`src/rtl/i2c_pkg.sv`:
```
// Shared types and constants for the I2C register target.
package i2c_pkg;

  typedef enum logic [3:0] {
    IDLE, ADDR, ADDR_ACK, PTR, PTR_ACK, WDATA, WDATA_ACK, RDATA, RDATA_ACK, IGNORE
  } tgt_state_t;

  localparam logic [1:0]  REG_TEMP    = 2'b00;
  localparam logic [1:0]  REG_CFG     = 2'b01;
  localparam logic [1:0]  REG_GEN     = 2'b10;
  localparam logic [1:0]  REG_DEF     = 2'b11;
  localparam logic [15:0] DEFAULT_VAL = 16'h9821;

  // Byte 0 is the high byte, byte 1 the low byte, anything later reads as zero.
  function automatic logic [7:0] sel_byte(input logic [15:0] src, input logic [1:0] idx);
    case (idx)
      2'd0:    return src[15:8];
      2'd1:    return src[7:0];
      default: return 8'h00;
    endcase
  endfunction

endpackage

```
`src/rtl/i2c_bus_sync.sv`:
```
// Two-flop synchronizers for SCL/SDA plus edge, START and STOP detection.
module i2c_bus_sync (
  input  logic clk,
  input  logic rst_n,
  input  logic scl_i,
  input  logic sda_i,
  output logic scl_rise,
  output logic scl_fall,
  output logic sda_s,
  output logic start_det,
  output logic stop_det
);

  logic [1:0] scl_ff, sda_ff;
  logic       scl_d, sda_d;
  logic       scl_s;

  // Flops reset to the idle-bus level so leaving reset creates no false edges.
  always_ff @(posedge clk) begin
    if (!rst_n) begin
      scl_ff <= 2'b11;
      sda_ff <= 2'b11;
      scl_d  <= 1'b1;
      sda_d  <= 1'b1;
    end else begin
      scl_ff <= {scl_ff[0], scl_i};
      sda_ff <= {sda_ff[0], sda_i};
      scl_d  <= scl_ff[1];
      sda_d  <= sda_ff[1];
    end
  end

  assign scl_s     = scl_ff[1];
  assign sda_s     = sda_ff[1];
  assign scl_rise  = scl_s & ~scl_d;
  assign scl_fall  = ~scl_s & scl_d;
  assign start_det = scl_s & scl_d & sda_d & ~sda_s;
  assign stop_det  = scl_s & scl_d & ~sda_d & sda_s;

endmodule

```
`src/rtl/i2c_reg_target.sv`:
```
// I2C target with pointer register and a 4-entry register file (temp/cfg/gen/default).
//
// state     | meaning
// IDLE      | waiting for START
// ADDR      | shifting in address byte
// ADDR_ACK  | ACK clock after address match
// PTR       | shifting in pointer byte
// PTR_ACK   | ACK clock after pointer
// WDATA     | shifting in write data bytes
// WDATA_ACK | ACK/NACK clock after a data byte
// RDATA     | driving a read byte MSB first
// RDATA_ACK | SDA released, sampling master ACK
// IGNORE    | not addressed or master NACKed; wait for START/STOP
module i2c_reg_target
  import i2c_pkg::*;
#(
  parameter logic [6:0]  SLAVE_ADDR  = 7'h48,
  parameter logic [15:0] DEFAULT_VAL = i2c_pkg::DEFAULT_VAL,
  parameter logic [7:0]  CFG_RST     = 8'h00,
  parameter logic [7:0]  GEN_RST     = 8'h00
) (
  input  logic        clk,
  input  logic        rst_n,
  input  logic        scl_i,
  input  logic        sda_i,
  output logic        sda_oe,
  input  logic [15:0] temp_data,
  output logic [7:0]  config_reg,
  output logic [7:0]  general_reg,
  output logic        wr_strobe,
  output logic        busy
);

  logic scl_rise, scl_fall, sda_s, start_det, stop_det;

  i2c_bus_sync u_sync (
    .clk       (clk),
    .rst_n     (rst_n),
    .scl_i     (scl_i),
    .sda_i     (sda_i),
    .scl_rise  (scl_rise),
    .scl_fall  (scl_fall),
    .sda_s     (sda_s),
    .start_det (start_det),
    .stop_det  (stop_det)
  );

  tgt_state_t  state, state_n;
  logic [2:0]  bit_cnt, bit_cnt_n;
  logic [6:0]  shift, shift_n;
  logic [7:0]  pointer, pointer_n;
  logic [15:0] shadow, shadow_n;
  logic [1:0]  byte_idx, byte_idx_n;
  logic        ack_val, ack_val_n;
  logic        ack_phase, ack_phase_n;
  logic        rd, rd_n;
  logic        wr_first, wr_first_n;
  logic        sda_oe_n, busy_n, wr_strobe_n;
  logic [7:0]  config_n, general_n;

  logic [7:0]  rx_byte;
  logic [15:0] tx_src;
  logic [7:0]  tx_byte, tx_first, tx_next;
  logic [1:0]  nxt_idx;
  logic        unused_ptr_hi;

  assign rx_byte       = {shift, sda_s};
  assign nxt_idx       = (byte_idx == 2'd2) ? 2'd2 : byte_idx + 2'd1;
  assign tx_byte       = sel_byte(tx_src, byte_idx);
  assign tx_first      = sel_byte(tx_src, 2'd0);
  assign tx_next       = sel_byte(tx_src, nxt_idx);
  assign unused_ptr_hi = ^pointer[7:2];

  always_comb begin
    tx_src = DEFAULT_VAL;
    case (pointer[1:0])
      REG_TEMP: tx_src = shadow;
      REG_CFG:  tx_src = {config_reg, 8'h00};
      REG_GEN:  tx_src = {general_reg, 8'h00};
      REG_DEF:  tx_src = DEFAULT_VAL;
      default:  tx_src = DEFAULT_VAL;
    endcase
  end

  always_ff @(posedge clk) begin
    if (!rst_n) begin
      state       <= IDLE;
      bit_cnt     <= 3'd7;
      shift       <= '0;
      pointer     <= 8'h00;
      shadow      <= '0;
      byte_idx    <= '0;
      ack_val     <= 1'b0;
      ack_phase   <= 1'b0;
      rd          <= 1'b0;
      wr_first    <= 1'b0;
      sda_oe      <= 1'b0;
      busy        <= 1'b0;
      wr_strobe   <= 1'b0;
      config_reg  <= CFG_RST;
      general_reg <= GEN_RST;
    end else begin
      state       <= state_n;
      bit_cnt     <= bit_cnt_n;
      shift       <= shift_n;
      pointer     <= pointer_n;
      shadow      <= shadow_n;
      byte_idx    <= byte_idx_n;
      ack_val     <= ack_val_n;
      ack_phase   <= ack_phase_n;
      rd          <= rd_n;
      wr_first    <= wr_first_n;
      sda_oe      <= sda_oe_n;
      busy        <= busy_n;
      wr_strobe   <= wr_strobe_n;
      config_reg  <= config_n;
      general_reg <= general_n;
    end
  end

  always_comb begin
    state_n     = state;
    bit_cnt_n   = bit_cnt;
    shift_n     = shift;
    pointer_n   = pointer;
    shadow_n    = shadow;
    byte_idx_n  = byte_idx;
    ack_val_n   = ack_val;
    ack_phase_n = ack_phase;
    rd_n        = rd;
    wr_first_n  = wr_first;
    sda_oe_n    = sda_oe;
    busy_n      = busy;
    wr_strobe_n = 1'b0;
    config_n    = config_reg;
    general_n   = general_reg;

    if (stop_det) begin
      state_n  = IDLE;
      busy_n   = 1'b0;
      sda_oe_n = 1'b0;
    end else if (start_det) begin
      state_n   = ADDR;
      bit_cnt_n = 3'd7;
      sda_oe_n  = 1'b0;
    end else begin
      case (state)
        ADDR, PTR, WDATA: begin
          if (scl_rise) begin
            shift_n = rx_byte[6:0];
            if (bit_cnt != 3'd0) begin
              bit_cnt_n = bit_cnt - 3'd1;
            end else begin
              ack_phase_n = 1'b0;
              ack_val_n   = 1'b1;
              if (state == ADDR) begin
                if (rx_byte[7:1] == SLAVE_ADDR) begin
                  state_n = ADDR_ACK;
                  busy_n  = 1'b1;
                  rd_n    = rx_byte[0];
                  if (rx_byte[0]) shadow_n = temp_data;
                end else begin
                  state_n = IGNORE;
                  busy_n  = 1'b0;
                end
              end else if (state == PTR) begin
                state_n   = PTR_ACK;
                pointer_n = rx_byte;
              end else begin
                state_n    = WDATA_ACK;
                wr_first_n = 1'b0;
                ack_val_n  = 1'b0;
                if (wr_first && (pointer[1:0] == REG_CFG || pointer[1:0] == REG_GEN)) begin
                  ack_val_n   = 1'b1;
                  wr_strobe_n = 1'b1;
                  if (pointer[1:0] == REG_CFG) config_n = rx_byte;
                  else general_n = rx_byte;
                end
              end
            end
          end
        end
        RDATA: begin
          if (scl_fall) sda_oe_n = ~tx_byte[bit_cnt];
          if (scl_rise) begin
            if (bit_cnt != 3'd0) begin
              bit_cnt_n = bit_cnt - 3'd1;
            end else begin
              state_n     = RDATA_ACK;
              ack_val_n   = 1'b0;
              ack_phase_n = 1'b0;
            end
          end
        end
        ADDR_ACK, PTR_ACK, WDATA_ACK, RDATA_ACK: begin
          if (state == RDATA_ACK && ack_phase && scl_rise && sda_s) begin
            state_n = IGNORE;
          end else if (scl_fall) begin
            if (!ack_phase) begin
              sda_oe_n    = ack_val;
              ack_phase_n = 1'b1;
            end else begin
              sda_oe_n  = 1'b0;
              bit_cnt_n = 3'd7;
              case (state)
                ADDR_ACK: begin
                  if (rd) begin
                    state_n    = RDATA;
                    byte_idx_n = 2'd0;
                    sda_oe_n   = ~tx_first[7];
                  end else begin
                    state_n = PTR;
                  end
                end
                PTR_ACK: begin
                  state_n    = WDATA;
                  wr_first_n = 1'b1;
                end
                RDATA_ACK: begin
                  state_n    = RDATA;
                  byte_idx_n = nxt_idx;
                  sda_oe_n   = ~tx_next[7];
                end
                default: state_n = WDATA;
              endcase
            end
          end
        end
        IDLE, IGNORE: ;
        default: state_n = IDLE;
      endcase
    end
  end

endmodule

```
`config.mk`:
```
export PLATFORM = asap7
export DESIGN_NAME = i2c_reg_target
export DESIGN_NICKNAME = d
export VERILOG_FILES = /design/src/rtl/i2c_pkg.sv /design/src/rtl/i2c_bus_sync.sv /design/src/rtl/i2c_reg_target.sv
export SDC_FILE = /design/constraint.sdc
export NUM_CORES = 1
export LEC_CHECK = 0
export ABC_AREA = 1
export BUFFER_PORTS_ARGS = -buffer_cell BUFx3_ASAP7_75t_R
export CELL_PAD_IN_SITES_DETAIL_PLACEMENT = 2
export CELL_PAD_IN_SITES_GLOBAL_PLACEMENT = 2
export CORE_MARGIN = 3
export CORE_UTILIZATION = 38
export CORNER = TC
export DETAILED_ROUTE_END_ITERATION = 12
export GPL_ROUTABILITY_DRIVEN = 0
export PLACE_DENSITY_LB_ADDON = 0.1
export SYNTH_ARGS = -nofsm -noshare
export SYNTH_HDL_FRONTEND = slang
export SYNTH_SLANG_ARGS = --single-unit
```
`constraint.sdc`:
```
# times in ps, capacitances in fF
create_clock -name clk -period 390 [get_ports clk]
set_clock_uncertainty 15 [all_clocks]
set_input_delay 0 -clock clk [delete_from_list [all_inputs] [get_ports clk]]
set_output_delay 0 -clock clk [all_outputs]
set_load 1 [all_outputs]
```
-- After elaboration in Yosys (flattened, before gate mapping)
Cells that the tools add are included.
- register bits: 63
- bits of input ports: 20
- output and inout bits: 19
- word-level logic and storage cells: 187
- $add $sub $neg: 2
- order comparisons: 1
- eq/ne operators: 44
- mux-type cells: 57
- bitwise operators: 25
- reductions and logical operators: 38
- operators with widths (operator ; count):
    $pmux 16 s4 ; 1
    $reduce_and 7->1 ; 7
    $mux 4 ; 9
    $pmux 8 s2 ; 2
    $ne 2x2->1 const B ; 14
    $ne 3x3->1 const B ; 9
    $mux 1 ; 25
    $mux 3 ; 7
    $not 1->1 ; 18
    $reduce_and 9->1 ; 2
    $eq 4x3->1 const B ; 4
    $pmux 4 s4 ; 1
    $reduce_and 8->1 ; 2
    $reduce_and 11->1 ; 1
    $pmux 1 s2 ; 5
    $reduce_bool 2->1 ; 5
    $eq 4x2->1 const B ; 2
    $eq 4x4->1 const B ; 2
    $ne 4x4->1 const B ; 2
    $pmux 4 s2 ; 1
    $reduce_and 4->1 ; 2
    $reduce_or 4->1 ; 2
    $reduce_or 8->1 ; 1
    $and 1x1->1 ; 7
    other kinds (21) ; 36

-- Longest topological paths before layout
- word-level depth: 10
- mapped depth: 11
- gate-level depth less buffers: 11

-- Cells and area by module
From an unflattened synthesis, not the netlist that was laid out.
- cells, all modules: 484
- area total of the unflattened synthesis: 59.530 sq um
- modules (own cells, without submodules) (module ; times used ; cells an instance ; area an instance (sq um) ; seq. area each (sq um)):
    i2c_reg_target ; 1 ; 458 ; 55.900 ; 16.621
    i2c_bus_sync ; 1 ; 26 ; 3.630 ; 1.750

-- Worst setup path before layout
Ideal clock, no wire load.
- path kind: register to register
- start point: reg state[0]
- end point: reg general_reg[4]
- arrival: 278.8 ps
- slack: 77.5 ps
- cell stages (with the launch flop): 11
- buffers on the path: 1
- period minus slack after synthesis: 312.5 ps
- path through: DFFHQNx1 INVx2 NAND2x2 AO21x2 NOR2x2 NAND2x2 INVx3 NAND2x2 BUFx6f AND2x2 OA21x2
- word-level cells in the longest chain between the ends: 3
- elaborated cells on any way between the ends: 7
- classes of those cells: eq/ne (3); bitwise (2); reduce/logical (2)
- ends and longest elaborated chain (element ; line ; text):
    start, declared ; i2c_reg_target.sv:48 ; tgt_state_t state, state_n;
    start signal, assigned ; i2c_reg_target.sv:103 ; state <= state_n;
    $eq 4x1->1 (tied with other cells) ; i2c_reg_target.sv:147, i2c_reg_target.sv:156 ;
    $reduce_or 3->1 or $not 1->1 (tied branches) ; n/a ;
    $reduce_and 9->1 (no line) * ; n/a ;
    end signal, assigned ; i2c_reg_target.sv:117 ; general_reg <= general_n;
    end, declared ; i2c_reg_target.sv:29 ; output logic [7:0] general_reg,
Every way passes the cells marked *; elsewhere a longest branch is shown, timed or not.
A chain may end at the register's enable or synchronous reset.

-- Final worst setup path
- start point: reg state[1]
- end point: reg shadow[12]
- word-level cells in the longest chain between the ends: 3
- elaborated cells on any way between the ends: 5
- classes of those cells: eq/ne (3); reduce/logical (2)
- ends and longest elaborated chain (element ; line ; text):
    $eq 4x1->1 (tied with other cells) ; i2c_reg_target.sv:147, i2c_reg_target.sv:156 ;
    $reduce_or 3->1 ; i2c_reg_target.sv:147 ; case (state)
    $reduce_and 8->1 (no line) * ; n/a ;
    end signal, assigned ; i2c_reg_target.sv:107 ; shadow <= shadow_n;
    end, declared ; i2c_reg_target.sv:52 ; logic [15:0] shadow, shadow_n;
Marked as above.

==> summary.md <==
| Metric | Value |
|---|---|
| Final number of hold-violating endpoints | `0` |
| Number of filler cells placed in the layout | `around 1000` |
| Kind of start point of the critical path | `register` |
| Share of post-route cells with drive strength above 1 | `0.417` |
| Total global routing track utilization | `0.0577` |
| Remaining global-route overflow | `0` |
| Worst path bufs/invs | `4` |
| Master of the slowest instance on the critical path | `DFFHQNx1` |
| Predominant post-synthesis flop cell | `DFFHQNx1` |
| Chip height | `between 15 and 20 um` |
| Ys async rst share | `0` |
| Footprint of the flip-flops and latches | `approximately 18 um^2` |
| Cell seen most often among critical-path stages | `BUFx2` |
| Post-synth top area share | `0.327` |
| Largest incremental delay on the critical path | `between 60 and 70 ps` |
| Data arrival time of the critical path | `404 ps` |
| Worst setup slack after layout | `between 20 and 25 ps` |
| Maximum ir drop on the vdd rail | `2.50 mV` |
| Latest clock arrival within the worst-skew pair | `65 ps` |
| Achievable Freq | `about 2700 MHz` |
| Setup WS pre-CTS | `approximately 54 ps` |
| CTS Sinks | `between 60 and 70` |
| Starting Density | `0.391` |
| List of most frequent post-synthesis cells | `DFFHQNx1 (63), INVx1 (55), NOR2x1 (55)` |
| Unrepaired setup endpoints after global routing | `false` |
| Pin count of the biggest net entering global routing | `48` |
| Synthesized area divided by synthesized cell count | `approximately 0.12 um^2` |
| Detailed-route vias per instance | `about 6.4` |
| Classification of the worst-slack hold path | `input port to register` |
| Wire length of the first global-routing pass | `approximately 2400 um` |
| Power per unit of standard cell area | `9140 nW/um^2` |
| Max-cap viol count | `0` |
| M3 wire length | `between 700 and 800 um` |
| Clock slew at reported path FFs | `23 ps` |
| Critical path cell sequence | `INVx2, NOR2x1, AND2x2, AND4x1, BUFx3, AND3x1, BUFx2, OA21x2, BUFx2` |
| Inst Count DP | `around 580` |
| Leakage power | `just over 70 nW` |
| Final std cells w/o fill | `~670` |
| Io pins | `39` |
| Violation count after the first detailed-routing iteration | `between 40 and 50` |
| TNS Setup | `0 ps` |
| Final-report setup violation count | `0` |
| Synthesized instance count | `roughly 470` |
| Yosys reg bits | `63` |
| TritonCTS clock tree | `done` |
| Number of global-route vias before repair | `~4400` |
| Slew of the pin with the lowest slew margin | `133 ps` |
| Resize count post-CTS | `0` |
| Flip-flop count of the largest register, all copies and words added | `16` |
| M2 layer wirelength in the final routing | `between 600 and 700 um` |
| Setup Crit Path Kind | `register to register` |
| Result of the run | `finished clean` |
| Core box area | `about 140 um^2` |
| Number of standard-cell rows in the floorplan | `44` |
| Number of buffers added by the clock tree synthesis step | `9` |
| Mapped Nets | `a little under 500` |
| Count of buffers from port buffering | `38` |
| Kind of cell adding the most delay to the critical path | `simple AND/OR/NAND/NOR gates` |
| Area added between synthesis and finish | `23.3%` |
| Buffer levels on the longest clock path | `2` |
| Top area cells in the synthesized netlist | `DFFHQNx1 (33%), NOR2x1 (8.6%), OA21x2 (7.3%)` |
| Average wire length per cell after detail routing | `~2.3 um` |
| Die span in x | `~18 um` |
| Final count of pins violating max slew | `0` |
| Most frequent cell after synthesis | `DFFHQNx1` |
| Tightest slew margin relative to the limit | `0.585` |
| Part of the Yosys area used for sequential elements | `0.327` |
| Remaining DRCs | `0` |
| Number of antenna cells inserted | `0` |
| Post-synth cell types | `36` |
| First-pass detailed-route iteration total | `3` |
| M4 routed WL | `between 80 and 90 um` |
| Min Clock Period, post-route | `approximately 370 ps` |
| Share of the clock period used by the worst path | `0.942` |
| Worst Path Required | `~430 ps` |
| Residual antenna-violating net count after detailed routing | `0` |
| Sum of net half-perimeters after detailed placement | `approximately 1100 um` |
| Overall via count from detail_route | `approximately 4300` |
| Clock tree root buffer cell | `BUFx4` |
| Maximum level of the CTS H-tree | `3` |
| Die Footprint | `between 300 and 400 um^2` |
| Multi-input gate area | `around 33 um^2` |
| Maximum fanout along the worst path | `16` |
| Endpoint class of the critical path | `register` |
| Util after Layout | `0.482` |
| Number of warning messages in the yosys log | `1` |
| Combined area of all synthesized cells | `about 56 um^2` |
| Final wirelength | `1540 um` |
| Nets@finish | `slightly below 600` |
| Cell type contributing the most total cell area after synthesis | `DFFHQNx1` |
==> per-layer routing <==
layer / track usage / up-vias / part of all wire
M2: 0.122 / 2383 / 0.41
M4: 0.0178 / 42 / 0.057
M6: 0 / 0 / 0
M7: 0 / - / 0
M1: - / 1743 / -
M3: 0.122 / 140 / 0.50
M5: 0.0161 / 0 / 0.029
==> worst reg2reg max path, stage by stage, from the launching register on <==
cell and delay, ps:
DFFHQNx1 67, INVx2 25, NOR2x1 25, AND2x2 38, AND4x1 50, BUFx3 44
AND3x1 34, BUFx2 20, OA21x2 20, BUFx2 18
==> report_power, final <==
group          internal (mW)  total [mW]  leakage [nW]  switching, mW
Combinational         0.0689       0.182          54.2          0.113
Sequential             0.203       0.214          13.8         0.0105
Clock                  0.158       0.237          4.38         0.0783
Total                  0.431       0.632          72.3          0.202
==> cells in the final DEF, fill, tap and decap left out, types with 10 or more instances in the layout <==
cell,instances
BUFx2,75
DFFHQNx1,63
INVx1,55
NOR2x1,55
BUFx3,45
OA21x2,40
NAND2x1,39
AND3x1,31
AOI21x1,26
OAI21x1,23
AND2x2,22
AO21x1,13
NAND3x1,12
OA211x2,10
==> area by class of cell <==
| cell class | instances | share of cell area |
|---|---|---|
| timing repair buffer | 120 | 0.136 |
| inverter | 66 | 0.0447 |
| multi-input combinational | 317 | 0.474 |
| tap | 88 | 0.0371 |
| clock buffer | 15 | 0.0432 |
| sequential | 63 | 0.265 |
==> worst paths after layout <==
kind | startpoint | to | slack, ps | depth (start not counted)
setup / recovery | state[1] | shadow[12] | 23 | 9
setup reg to reg | state[1] | shadow[12] | 23 | 9
hold reg to reg | u_sync.scl_ff[0] | u_sync.scl_ff[1] | 31 | 1
hold / removal | scl_i | u_sync.scl_ff[0] | 9 | 6
==> what timing repair did <==
action / in CTS / in global routing
setup endpoints to repair: 0 / 0
hold endpoints to repair: 43 / 0
hold buffers: 75 / 0
setup buffers: 0 / 0
==> cell families after synthesis <==
group | synth area share
DFF | 0.327
AOI/OAI and AO/OA | 0.238
buffers and inverters | 0.0888
xor gates and xnor gates | 0.00286
and+or+nand+nor | 0.343
==> per-stage QoR <==
stage	area, um^2	power [mW]	hold WS, ps
after floorplan	56.1	0.375	-4.33
after global placement	60.8	0.395	10.9
after global routing	69.2	0.649	7.84
after CTS	69.2	0.634	6.44
after detailed placement	60.8	0.397	11.1
final	69.2	0.632	9.31
Note: power is estimated with default switching activity, not from simulation.
